===== config.mk =====
export PLATFORM = asap7
export DESIGN_NAME = mips_multicycle_core
export DESIGN_NICKNAME = d
export VERILOG_FILES = /design/src/rtl/mips_multicycle_core.sv
export SDC_FILE = /design/constraint.sdc
export NUM_CORES = 2
export LEC_CHECK = 0
export ABC_AREA = 1
export BUFFER_PORTS_ARGS = -buffer_cell BUFx2_ASAP7_75t_R
export CAP_MARGIN = 20
export CORE_ASPECT_RATIO = 1.1
export CORE_UTILIZATION = 38
export CORNER = TC
export DETAILED_ROUTE_END_ITERATION = 8
export GPL_TIMING_DRIVEN = 0
export RECOVER_POWER = 25
export REMOVE_ABC_BUFFERS = 1
export SYNTH_ARGS = -nofsm -noshare
export SYNTH_HDL_FRONTEND = slang
export SYNTH_SLANG_ARGS = --single-unit

===== constraint.sdc =====
# times in ps, capacitances in fF
create_clock -name clk -period 7470 [get_ports clk]
set_clock_uncertainty 15 [all_clocks]
set_input_delay 0 -clock clk [delete_from_list [all_inputs] [get_ports clk]]
set_output_delay 0 -clock clk [all_outputs]
set_load 5 [all_outputs]

===== src/rtl/mips_multicycle_core.sv =====
// mips_multicycle_core: multicycle MIPS subset core sharing one ALU and one req/ready memory port.
module mips_multicycle_core #(
  parameter logic [31:0] RESET_PC        = 32'h0000_0000,
  parameter bit          HALT_ON_ILLEGAL = 1'b1
) (
  input  logic        clk,
  input  logic        rst,
  output logic        mem_req,
  output logic        mem_we,
  output logic [31:0] mem_addr,
  output logic [31:0] mem_wdata,
  input  logic [31:0] mem_rdata,
  input  logic        mem_ready,
  output logic [31:0] pc,
  output logic        instr_retired,
  output logic        halted
);
  typedef enum logic [3:0] {
    FETCH, DECODE, MEMADR, MEMRD, MEMWB, MEMWR, EXEC,
    ALUWB, BRANCH, ADDIEX, ADDIWB, JUMP, ILLEGAL, HALT
  } state_e;
  state_e      state_q, state_d;
  logic [31:0] pc_q, pc_d, ir_q, ir_d, mdr_q, mdr_d, a_q, a_d, b_q, b_d, alu_q, alu_d;
  logic [31:0] rf_q [32];
  logic        rf_we;
  logic [4:0]  rf_wa;
  logic [31:0] rf_wd;
  logic [5:0]  op, funct, alu_f;
  logic [4:0]  rs, rt, rd;
  logic [31:0] imm, alu_a, alu_b, alu_y;
  logic        funct_ok;
  assign op       = ir_q[31:26];
  assign rs       = ir_q[25:21];
  assign rt       = ir_q[20:16];
  assign rd       = ir_q[15:11];
  assign funct    = ir_q[5:0];
  assign imm      = {{16{ir_q[15]}}, ir_q[15:0]};
  assign funct_ok = funct inside {6'h20, 6'h22, 6'h24, 6'h25, 6'h2A};
  // Single ALU: pc+4 in FETCH, branch target in DECODE, otherwise A against B or imm
  always_comb begin
    alu_a = (state_q == FETCH || state_q == DECODE) ? pc_q : a_q;
    alu_b = state_q == FETCH ? 32'd4 : state_q == DECODE ? {imm[29:0], 2'b00} : state_q == EXEC ? b_q : imm;
    alu_f = state_q == EXEC ? funct : 6'h20;
    alu_y = alu_f == 6'h22 ? alu_a - alu_b :
            alu_f == 6'h24 ? alu_a & alu_b :
            alu_f == 6'h25 ? alu_a | alu_b :
            alu_f == 6'h2A ? {31'b0, $signed(alu_a) < $signed(alu_b)} : alu_a + alu_b;
  end
  always_ff @(posedge clk or posedge rst)
    if (rst) state_q <= FETCH;
    else state_q <= state_d;
  always_comb begin
    state_d = state_q;
    case (state_q)
      FETCH:   state_d = mem_ready ? DECODE : FETCH;
      DECODE:  state_d = (op == 6'h23 || op == 6'h2B) ? MEMADR : op == 6'h00 ? EXEC :
                         op == 6'h04 ? BRANCH : op == 6'h08 ? ADDIEX : op == 6'h02 ? JUMP : ILLEGAL;
      MEMADR:  state_d = op == 6'h23 ? MEMRD : MEMWR;
      MEMRD:   state_d = mem_ready ? MEMWB : MEMRD;
      MEMWR:   state_d = mem_ready ? FETCH : MEMWR;
      EXEC:    state_d = funct_ok ? ALUWB : ILLEGAL;
      ADDIEX:  state_d = ADDIWB;
      ILLEGAL: state_d = HALT_ON_ILLEGAL ? HALT : FETCH;
      HALT:    state_d = HALT;
      default: state_d = FETCH;
    endcase
  end
  // mem_req is gated by rst because the reset state FETCH would otherwise request
  always_comb begin
    mem_req       = !rst && (state_q == FETCH || state_q == MEMRD || state_q == MEMWR);
    mem_we        = !rst && state_q == MEMWR;
    mem_addr      = state_q == FETCH ? pc_q : alu_q;
    mem_wdata     = b_q;
    pc            = pc_q;
    instr_retired = (state_q inside {MEMWB, ALUWB, BRANCH, ADDIWB, JUMP}) ||
                    (state_q == MEMWR && mem_ready) || (state_q == ILLEGAL && !HALT_ON_ILLEGAL);
    halted        = state_q == HALT;
  end
  always_comb begin
    pc_d  = pc_q;
    ir_d  = ir_q;
    mdr_d = mdr_q;
    a_d   = a_q;
    b_d   = b_q;
    alu_d = alu_q;
    rf_we = 1'b0;
    rf_wa = rt;
    rf_wd = alu_q;
    case (state_q)
      FETCH:                begin ir_d = mem_ready ? mem_rdata : ir_q; pc_d = mem_ready ? alu_y : pc_q; end
      DECODE:               begin a_d = rf_q[rs]; b_d = rf_q[rt]; alu_d = alu_y; end
      MEMADR, EXEC, ADDIEX: alu_d = alu_y;
      MEMRD:                mdr_d = mem_ready ? mem_rdata : mdr_q;
      MEMWB:                begin rf_we = 1'b1; rf_wd = mdr_q; end
      ALUWB:                begin rf_we = 1'b1; rf_wa = rd; end
      ADDIWB:               rf_we = 1'b1;
      BRANCH:               pc_d = a_q == b_q ? alu_q : pc_q;
      JUMP:                 pc_d = {pc_q[31:28], ir_q[25:0], 2'b00};
      default:              ;
    endcase
  end
  always_ff @(posedge clk or posedge rst)
    if (rst) begin
      pc_q  <= RESET_PC;
      ir_q  <= '0;
      mdr_q <= '0;
      a_q   <= '0;
      b_q   <= '0;
      alu_q <= '0;
    end else begin
      pc_q  <= pc_d;
      ir_q  <= ir_d;
      mdr_q <= mdr_d;
      a_q   <= a_d;
      b_q   <= b_d;
      alu_q <= alu_d;
    end
  // Register 0 is never written, so it always reads back as zero
  always_ff @(posedge clk or posedge rst)
    if (rst) for (int i = 0; i < 32; i++) rf_q[i] <= '0;
    else if (rf_we && rf_wa != 5'd0) rf_q[rf_wa] <= rf_wd;
endmodule


# ---- Word level (Yosys, flattened, before mapping)
# Index checks and enable logic that the tools add are counted.
dict set report totals {
  regBits 1220
  inputBits 35
  out_inout_bits 100
  wordCells 144
}
dict set report op_classes {
  add_sub_neg 2
  order_cmp 5
  n_eq_ne 30
  muxes 36
  n_bitwise 6
  reduce_logical 25
}
# operator count
set op_table {}
lappend op_table {{1024-bit bitwise mux} 1}
lappend op_table {{32-bit 2-to-1 mux} 17}
lappend op_table {{32-bit binary-select mux with 5-bit select} 2}
lappend op_table {{32-bit demux with 5-bit select} 1}
lappend op_table {{32-bit case mux with 3 select lines} 1}
lappend op_table {{6-bit == test, second input constant} 11}
lappend op_table {{32-bit adder} 1}
lappend op_table {{32-bit AND} 1}
lappend op_table {{32-bit == test} 1}
lappend op_table {{32-bit less-than comparator} 1}
lappend op_table {{32-bit OR} 1}
lappend op_table {{4-bit case mux with 8 select lines} 1}
lappend op_table {{32-bit subtractor} 1}
lappend op_table {{4-bit == test, second input constant} 6}
lappend op_table {{6-bit greater-or-equal comparator, second input constant} 3}
lappend op_table {{3-bit 2-to-1 mux} 6}
lappend op_table {{5-bit inverter with 6-bit output} 3}
lappend op_table {{4-bit by 3-bit == test with 1-bit output, second input constant} 4}
lappend op_table {{5-bit nonzero test} 3}
lappend op_table {{4-bit 2-to-1 mux} 3}
lappend op_table {{4-bit by 2-bit == test with 1-bit output, second input constant} 2}
lappend op_table {{6-bit by 2-bit == test with 1-bit output, second input constant} 1}
lappend op_table {{6-bit by 3-bit == test with 1-bit output, second input constant} 1}
lappend op_table {{6-bit by 4-bit == test with 1-bit output, second input constant} 1}
lappend op_table {{21 further kinds} 31}

# ---- Logic depth before layout (Yosys ltp)
dict set report logic_depth {
  depth_word 11
  mapped_depth 25
}

# ---- Worst setup path after synthesis
# OpenSTA, ideal clock, no wires.
dict set report synth_timing {
  path_kind {input-to-output}
  startpoint {input port rst}
  endpoint {output port mem_req}
  arrival_ps 4078.6
  t_required_ps 7455.0
  path_slack_ps 3376.4
  stages 2
  path_buffers 0
  path_cell_list {INVx1 OA21x2}
}
dict set report synth_between {
  elab_chain_cells 2
}
# item line
set synth_rtl {}
lappend synth_rtl {{from (decl)} 7} ;# input logic rst,
lappend synth_rtl {{1-bit logical NOT (no line)} --}
lappend synth_rtl {{1-bit logical AND} 70} ;# mem_req = !rst && (state_q == FETCH || state_q == MEMRD || state_q == MEMWR);
lappend synth_rtl {{to (decl)} 8} ;# output logic mem_req,
# No other way between the ends.

# ---- Worst setup path after layout
dict set report layout_timing {
  startpoint {register state_q[1]}
  endpoint {register pc_q[31], in the netlist pc[31]}
}
dict set report layout_between {
  elab_chain_cells 11
}
# item line
set layout_rtl {}
lappend layout_rtl {{from (decl)} 22} ;# state_e state_q, state_d;
lappend layout_rtl {{from (signal assigned)} 51} ;# else state_q <= state_d;
lappend layout_rtl {{4-bit by 3-bit == test with 1-bit output} {42, 43}}
lappend layout_rtl {{32-bit 2-to-1 mux (3 in series)} 42} ;# alu_b = state_q == FETCH ? 32'd4 : state_q == DECODE ? {imm[29:0], 2'b00} : state_q == EXEC ? b_q : imm;
lappend layout_rtl {{32-bit adder} 47} ;# alu_f == 6'h2A ? {31'b0, $signed(alu_a) < $signed(alu_b)} : alu_a + alu_b;
lappend layout_rtl {{32-bit 2-to-1 mux} 47}
lappend layout_rtl {{32-bit 2-to-1 mux} 46} ;# alu_f == 6'h25 ? alu_a | alu_b :
lappend layout_rtl {{32-bit 2-to-1 mux} 45} ;# alu_f == 6'h24 ? alu_a & alu_b :
lappend layout_rtl {{32-bit 2-to-1 mux} 44} ;# alu_y = alu_f == 6'h22 ? alu_a - alu_b :
lappend layout_rtl {{32-bit 2-to-1 mux} 90} ;# FETCH: begin ir_d = mem_ready ? mem_rdata : ir_q; pc_d = mem_ready ? alu_y : pc_q; end
lappend layout_rtl {{32-bit case mux with 3 select lines} 89} ;# case (state_q)
lappend layout_rtl {{to (signal assigned)} 111} ;# pc_q <= pc_d;
lappend layout_rtl {{to (decl)} 23} ;# logic [31:0] pc_q, pc_d, ir_q, ir_d, mdr_q, mdr_d, a_q, a_d, b_q, b_d, alu_q, alu_d;
# Parallel ways exist; a longest one is shown, timed or not. The select of a mux whose other input is x is not followed.
# A chain may end at the register's enable or synchronous reset.

==> metrics.txt <==
# TYPE chip_impl_metric gauge
chip_impl_info{name="cpMaxStageDelayCell",value="DFFASRHQNx1_ASAP7_75t_R"} 1
chip_impl_metric{name="cell_count_final_fillers_out",unit=""} 11700
chip_impl_metric{name="portBuffers",unit=""} 134
chip_impl_metric{name="fin_ws",unit="ps"} 6559
chip_impl_metric{name="worstMarginPinSlew",unit="ps"} 294
chip_impl_metric{name="post_synth_num_cell_types",unit=""} 51
chip_impl_metric{name="latest_clock_arrival_within_the_worst_skew_pair",unit="ps"} 106
chip_impl_metric{name="worst_ep_arrival_time",unit="ps"} 974
chip_impl_metric{name="power_density",unit="nW/um^2"} 1130
chip_impl_metric{name="placementRows",unit=""} 218
chip_impl_metric{name="critPathRequiredTime",unit="ps"} 7534
chip_impl_info{name="ctsRootBufferMaster",value="BUFx16f_ASAP7_75t_R"} 1
chip_impl_metric{name="period_share",unit="%"} 12.2
chip_impl_info{name="largest_family_of_logic_cells_by_synthesized_area",value="compound AO/OA/AOI/OAI gates"} 1
chip_impl_metric{name="postSynthRegisterBits",unit=""} 1188
chip_impl_metric{name="synth_simple_gate_area_share",unit="%"} 15.5
chip_impl_info{name="timing.rr.start",value="state_q[1]$_DFF_PP0_"} 1
chip_impl_metric{name="highest_ir_drop_seen_on_vdd",unit="uV"} 860
chip_impl_metric{name="grt_max_degree",unit=""} 59
chip_impl_metric{name="synthesis.yosys.warnings",unit=""} 1
chip_impl_metric{name="wl_per_cell",unit="um"} 3.46
chip_impl_metric{name="synth.cell_area",unit="um^2"} 1210
chip_impl_metric{name="first_global_vias",unit=""} 86700
chip_impl_metric{name="critical-path-max-stage-delay",unit="ps"} 141
chip_impl_metric{name="remaining_drc_errors",unit=""} 0
chip_impl_metric{name="leakagePower",unit="uW"} 1.17
chip_impl_metric{name="num-nets-final",unit=""} 11100
chip_impl_metric{name="combinationalPowerShare",unit="%"} 68.8
chip_impl_info{name="final_cell_mix",value="AO21x1_ASAP7_75t_R (2455), DFFASRHQNx1_ASAP7_75t_R (1188), TIEHIx1_ASAP7_75t_R (1188)"} 1
chip_impl_metric{name="flow.area_growth_from_synthesis",unit="%"} 16.0
chip_impl_info{name="tightest_hold_check_type",value="input port to flip-flop"} 1
chip_impl_metric{name="detail-route-antenna-nets",unit=""} 0
chip_impl_metric{name="clock_power_share",unit="%"} 11.4
chip_impl_metric{name="synth_fa_ha_area_share",unit="%"} 0.144
chip_impl_metric{name="detailedPlace.worstSlack",unit="ps"} 6550
chip_impl_metric{name="m4_track_demand_over_resource_in_global_routing",unit="%"} 3.90
chip_impl_metric{name="synth_cells",unit=""} 9673
chip_impl_info{name="hold_start",value="mem_rdata[5]"} 1
chip_impl_metric{name="gp_congestion",unit=""} 0.620
chip_impl_metric{name="drt_first_iter_violations",unit=""} 2710
chip_impl_metric{name="num_vias",unit=""} 103000
chip_impl_metric{name="insertedDiodeCount",unit=""} 0
chip_impl_metric{name="grt_first_pass_wirelength",unit="mm"} 57.1
chip_impl_metric{name="htree_num_levels",unit=""} 3
chip_impl_metric{name="cts_num_sinks",unit=""} 1188
chip_impl_metric{name="final-hold-violation-count",unit=""} 0
chip_impl_metric{name="drt-total-wl",unit="mm"} 40.7
chip_impl_metric{name="final_period_minus_worst_setup_slack",unit="ps"} 911
chip_impl_info{name="worstSetupEndpointType",value="flip-flop"} 1
chip_impl_metric{name="post_cts_resized",unit=""} 0
chip_impl_metric{name="grt_util_m2",unit="%"} 32.8
chip_impl_metric{name="seq_power_share",unit="%"} 19.8
chip_impl_info{name="worst-setup-path-type",value="flip-flop to flip-flop"} 1
chip_impl_info{name="rsz0062_at_grt",value="false"} 1
chip_impl_info{name="type_of_origin_of_the_critical_path",value="flip-flop"} 1
chip_impl_metric{name="drv_slew",unit=""} 0
chip_impl_metric{name="power.share.switching",unit="%"} 47.6
chip_impl_metric{name="fp.dieH",unit="um"} 61.2
chip_impl_metric{name="hold_slack",unit="ps"} 22.6
chip_impl_metric{name="fp.dieArea",unit="um^2"} 3410
chip_impl_metric{name="report.final.setup_viol",unit=""} 0
chip_impl_metric{name="dr.pass1.iters",unit=""} 6
chip_impl_metric{name="syn_area_per_cell",unit="um^2"} 0.125
chip_impl_metric{name="clk_transition_reported_paths",unit="ps"} 25
chip_impl_metric{name="timing.max_slew.rel_slack",unit="%"} 8.15
chip_impl_metric{name="post-route-cell-area",unit="um^2"} 1400
chip_impl_metric{name="placedInstanceArea",unit="um^2"} 1350
chip_impl_info{name="globalRoute.busiestLayer",value="M2"} 1
chip_impl_metric{name="core",unit="um^2"} 3160
chip_impl_metric{name="tritoncts.num_buffers",unit=""} 69
chip_impl_metric{name="starting_density_of_the_core",unit="%"} 38.2
chip_impl_metric{name="netSwitchingPower",unit="uW"} 753
chip_impl_metric{name="numPlacedInstances",unit=""} 11300
chip_impl_metric{name="internal_power",unit="uW"} 829
chip_impl_metric{name="detail_route.vias_per_cell",unit=""} 8.74
chip_impl_metric{name="synth-compound-area-share",unit="%"} 37.3
chip_impl_metric{name="power",unit="uW"} 1580
chip_impl_metric{name="synth_xor_area_share",unit="%"} 0.956
chip_impl_metric{name="fmax",unit="GHz"} 1.10
chip_impl_metric{name="maxCapViolations",unit=""} 0
chip_impl_metric{name="layout-drive-gt1-share",unit="%"} 20.4
chip_impl_info{name="status",value="finished clean"} 1
chip_impl_metric{name="ioPinCount",unit=""} 135
chip_impl_info{name="layout.cells.most_common",value="AO21x1_ASAP7_75t_R"} 1
chip_impl_metric{name="synth-seq-area-share",unit="%"} 37.3
chip_impl_metric{name="globalRouteOverflowTotal",unit=""} 0
chip_impl_metric{name="use_m3",unit="%"} 28.3
chip_impl_metric{name="global_route.usage.total",unit="%"} 13.8
chip_impl_metric{name="hpwlAfterDp",unit="mm"} 29.8
chip_impl_metric{name="clockBufferDepth",unit=""} 3
chip_impl_info{name="tritoncts",value="built"} 1
chip_impl_info{name="startpoint",value="state_q[1]$_DFF_PP0_"} 1
chip_impl_metric{name="chipWidth",unit="um"} 55.8
chip_impl_info{name="cp_cell_sequence",value="INVx5 -> NAND2x2 -> NOR2x2 -> NAND2x1 -> AOI21x1 -> FAx1 -> INVx1 -> FAx1 -> AOI21x1 -> OAI21x1 -> AOI21x1 -> OAI21x1 -> NAND2x2 -> NAND2x2 -> INVx1 -> OAI21x1 -> FAx1 -> OR4x1 -> OAI21x1 -> NAND2x1 -> AOI21x1"} 1
chip_impl_metric{name="worstPathMaxFanout",unit=""} 39
-- layout make-up --
type | instances | area [um^2]
clock inverter | 22 | 2.42
clock buffer | 101 | 35.5
fill | 15500 | 1760
inverter | 938 | 41.8
timing repair buffer | 982 | 149
sequential | 1188 | 450
multi-input combinational | 6673 | 652
tie | 1188 | 52.0
tap | 656 | 19.1
-- final timing paths --
path	cells past startpoint	endpoint	slack, ps
min in group asynchronous	9	rf_q[167]$_DFFE_PP0P_	24
worst min-delay path	9	mdr_q[5]$_DFFE_PP0P_	23
worst max-delay path	21	pc[31]$_DFFE_PP0P_	6559
worst min register to register	1	mem_wdata[18]$_DFFE_PP0P_	44
max in group asynchronous	16	rf_q[312]$_DFFE_PP0P_	6654
worst max register to register	21	pc[31]$_DFFE_PP0P_	6559
-- synthesized netlist by cell type, drive strengths merged --
master | number | area [um^2]
AOI211 | 28 | 4.90
OA211 | 71 | 8.28
OAI21 | 522 | 60.9
AND2 | 74 | 6.77
FA | 4 | 0.816
AND5 | 4 | 0.642
AO32 | 49 | 5.72
OAI22 | 68 | 9.91
NAND3 | 19 | 3.18
INV | 938 | 41.4
XNOR2 | 18 | 2.89
NAND2 | 397 | 36.5
AOI221 | 20 | 4.08
OR2 | 1 | 0.0875
AO22 | 3 | 0.394
AND3 | 303 | 26.8
BUF | 873 | 65.3
NOR2 | 1116 | 99.1
OA21 | 811 | 82.8
AO221 | 48 | 7.00
OR4 | 5 | 0.510
AO21 | 2484 | 217
TIEHI | 1 | 0.0437
OR3 | 116 | 10.1
MAJ | 7 | 0.919
XOR2 | 54 | 8.68
OR5 | 5 | 0.583
AOI22 | 5 | 0.729
AOI21 | 418 | 48.8
OA22 | 3 | 0.437
DFFASRHQN | 1188 | 450
AND4 | 3 | 0.306
NOR3 | 17 | 2.73
-- repair_timing --
action	CTS	global route
hold buffers	296	0
setup buffers	0	0
endpoints found under the hold margin	266	0
-- metal layers --
layer | part of all wire [%] | wire, um
M2 | 33 | 13500
M3 | 49 | 19900
M4 | 15 | 6220
M5 | 2.5 | 999
M6 | 0.027 | 11
M7 | 0 | 0
-- state kept, by name, summed over array words and instances, names as in the netlist --
name and cells:
a_q 32, ir_q 32, mem_wdata 32, alu_q 32, state_q 4, rf_q 992, mdr_q 32, pc 32
-- critical path, delay by kind of cell, from the launching register on --
kind | cells | cell delay, ps
DFF | 1 | 141
AOI/OAI and AO/OA | 8 | 198
and+or+nand+nor | 7 | 296
adders and majority gates | 3 | 147
buffers and inverters | 3 | 70
-- through the flow --
| step | utilization (%) | TNS, ps |
|---|---|---|
| 6_report | 44.3 | 0 |
| 5_1_grt | 44.3 | 0 |
| 4_1_cts | 44.5 | 0 |
| 3_5_place_dp | 42.6 | 0 |
| 3_3_place_gp | 38.7 | -204790 |
| 2_1_floorplan | - | 0 |
-- cell families (layout without fill, tap and decap cells) --
| kind of cell | Yosys count | in the layout |
|---|---|---|
| AOI/OAI and AO/OA | 4530 | 4530 |
| xor gates and xnor gates | 72 | 72 |
| adders and majority gates | 11 | 11 |
| buffers and inverters | 1811 | 2043 |
| DFF | 1188 | 1188 |
| other | 1 | 1188 |
| and+or+nand+nor | 2060 | 2060 |
-- power groups by stage --
stage,Clock (uW),Combinational [uW],Sequential (uW)
after global placement,0,1090,387
after CTS,180,1080,312
after detailed placement,0,1060,316
final,180,1090,313
after floorplan,0,868,349
after global routing,186,1120,316
Note: power is estimated with default switching activity, not from simulation.
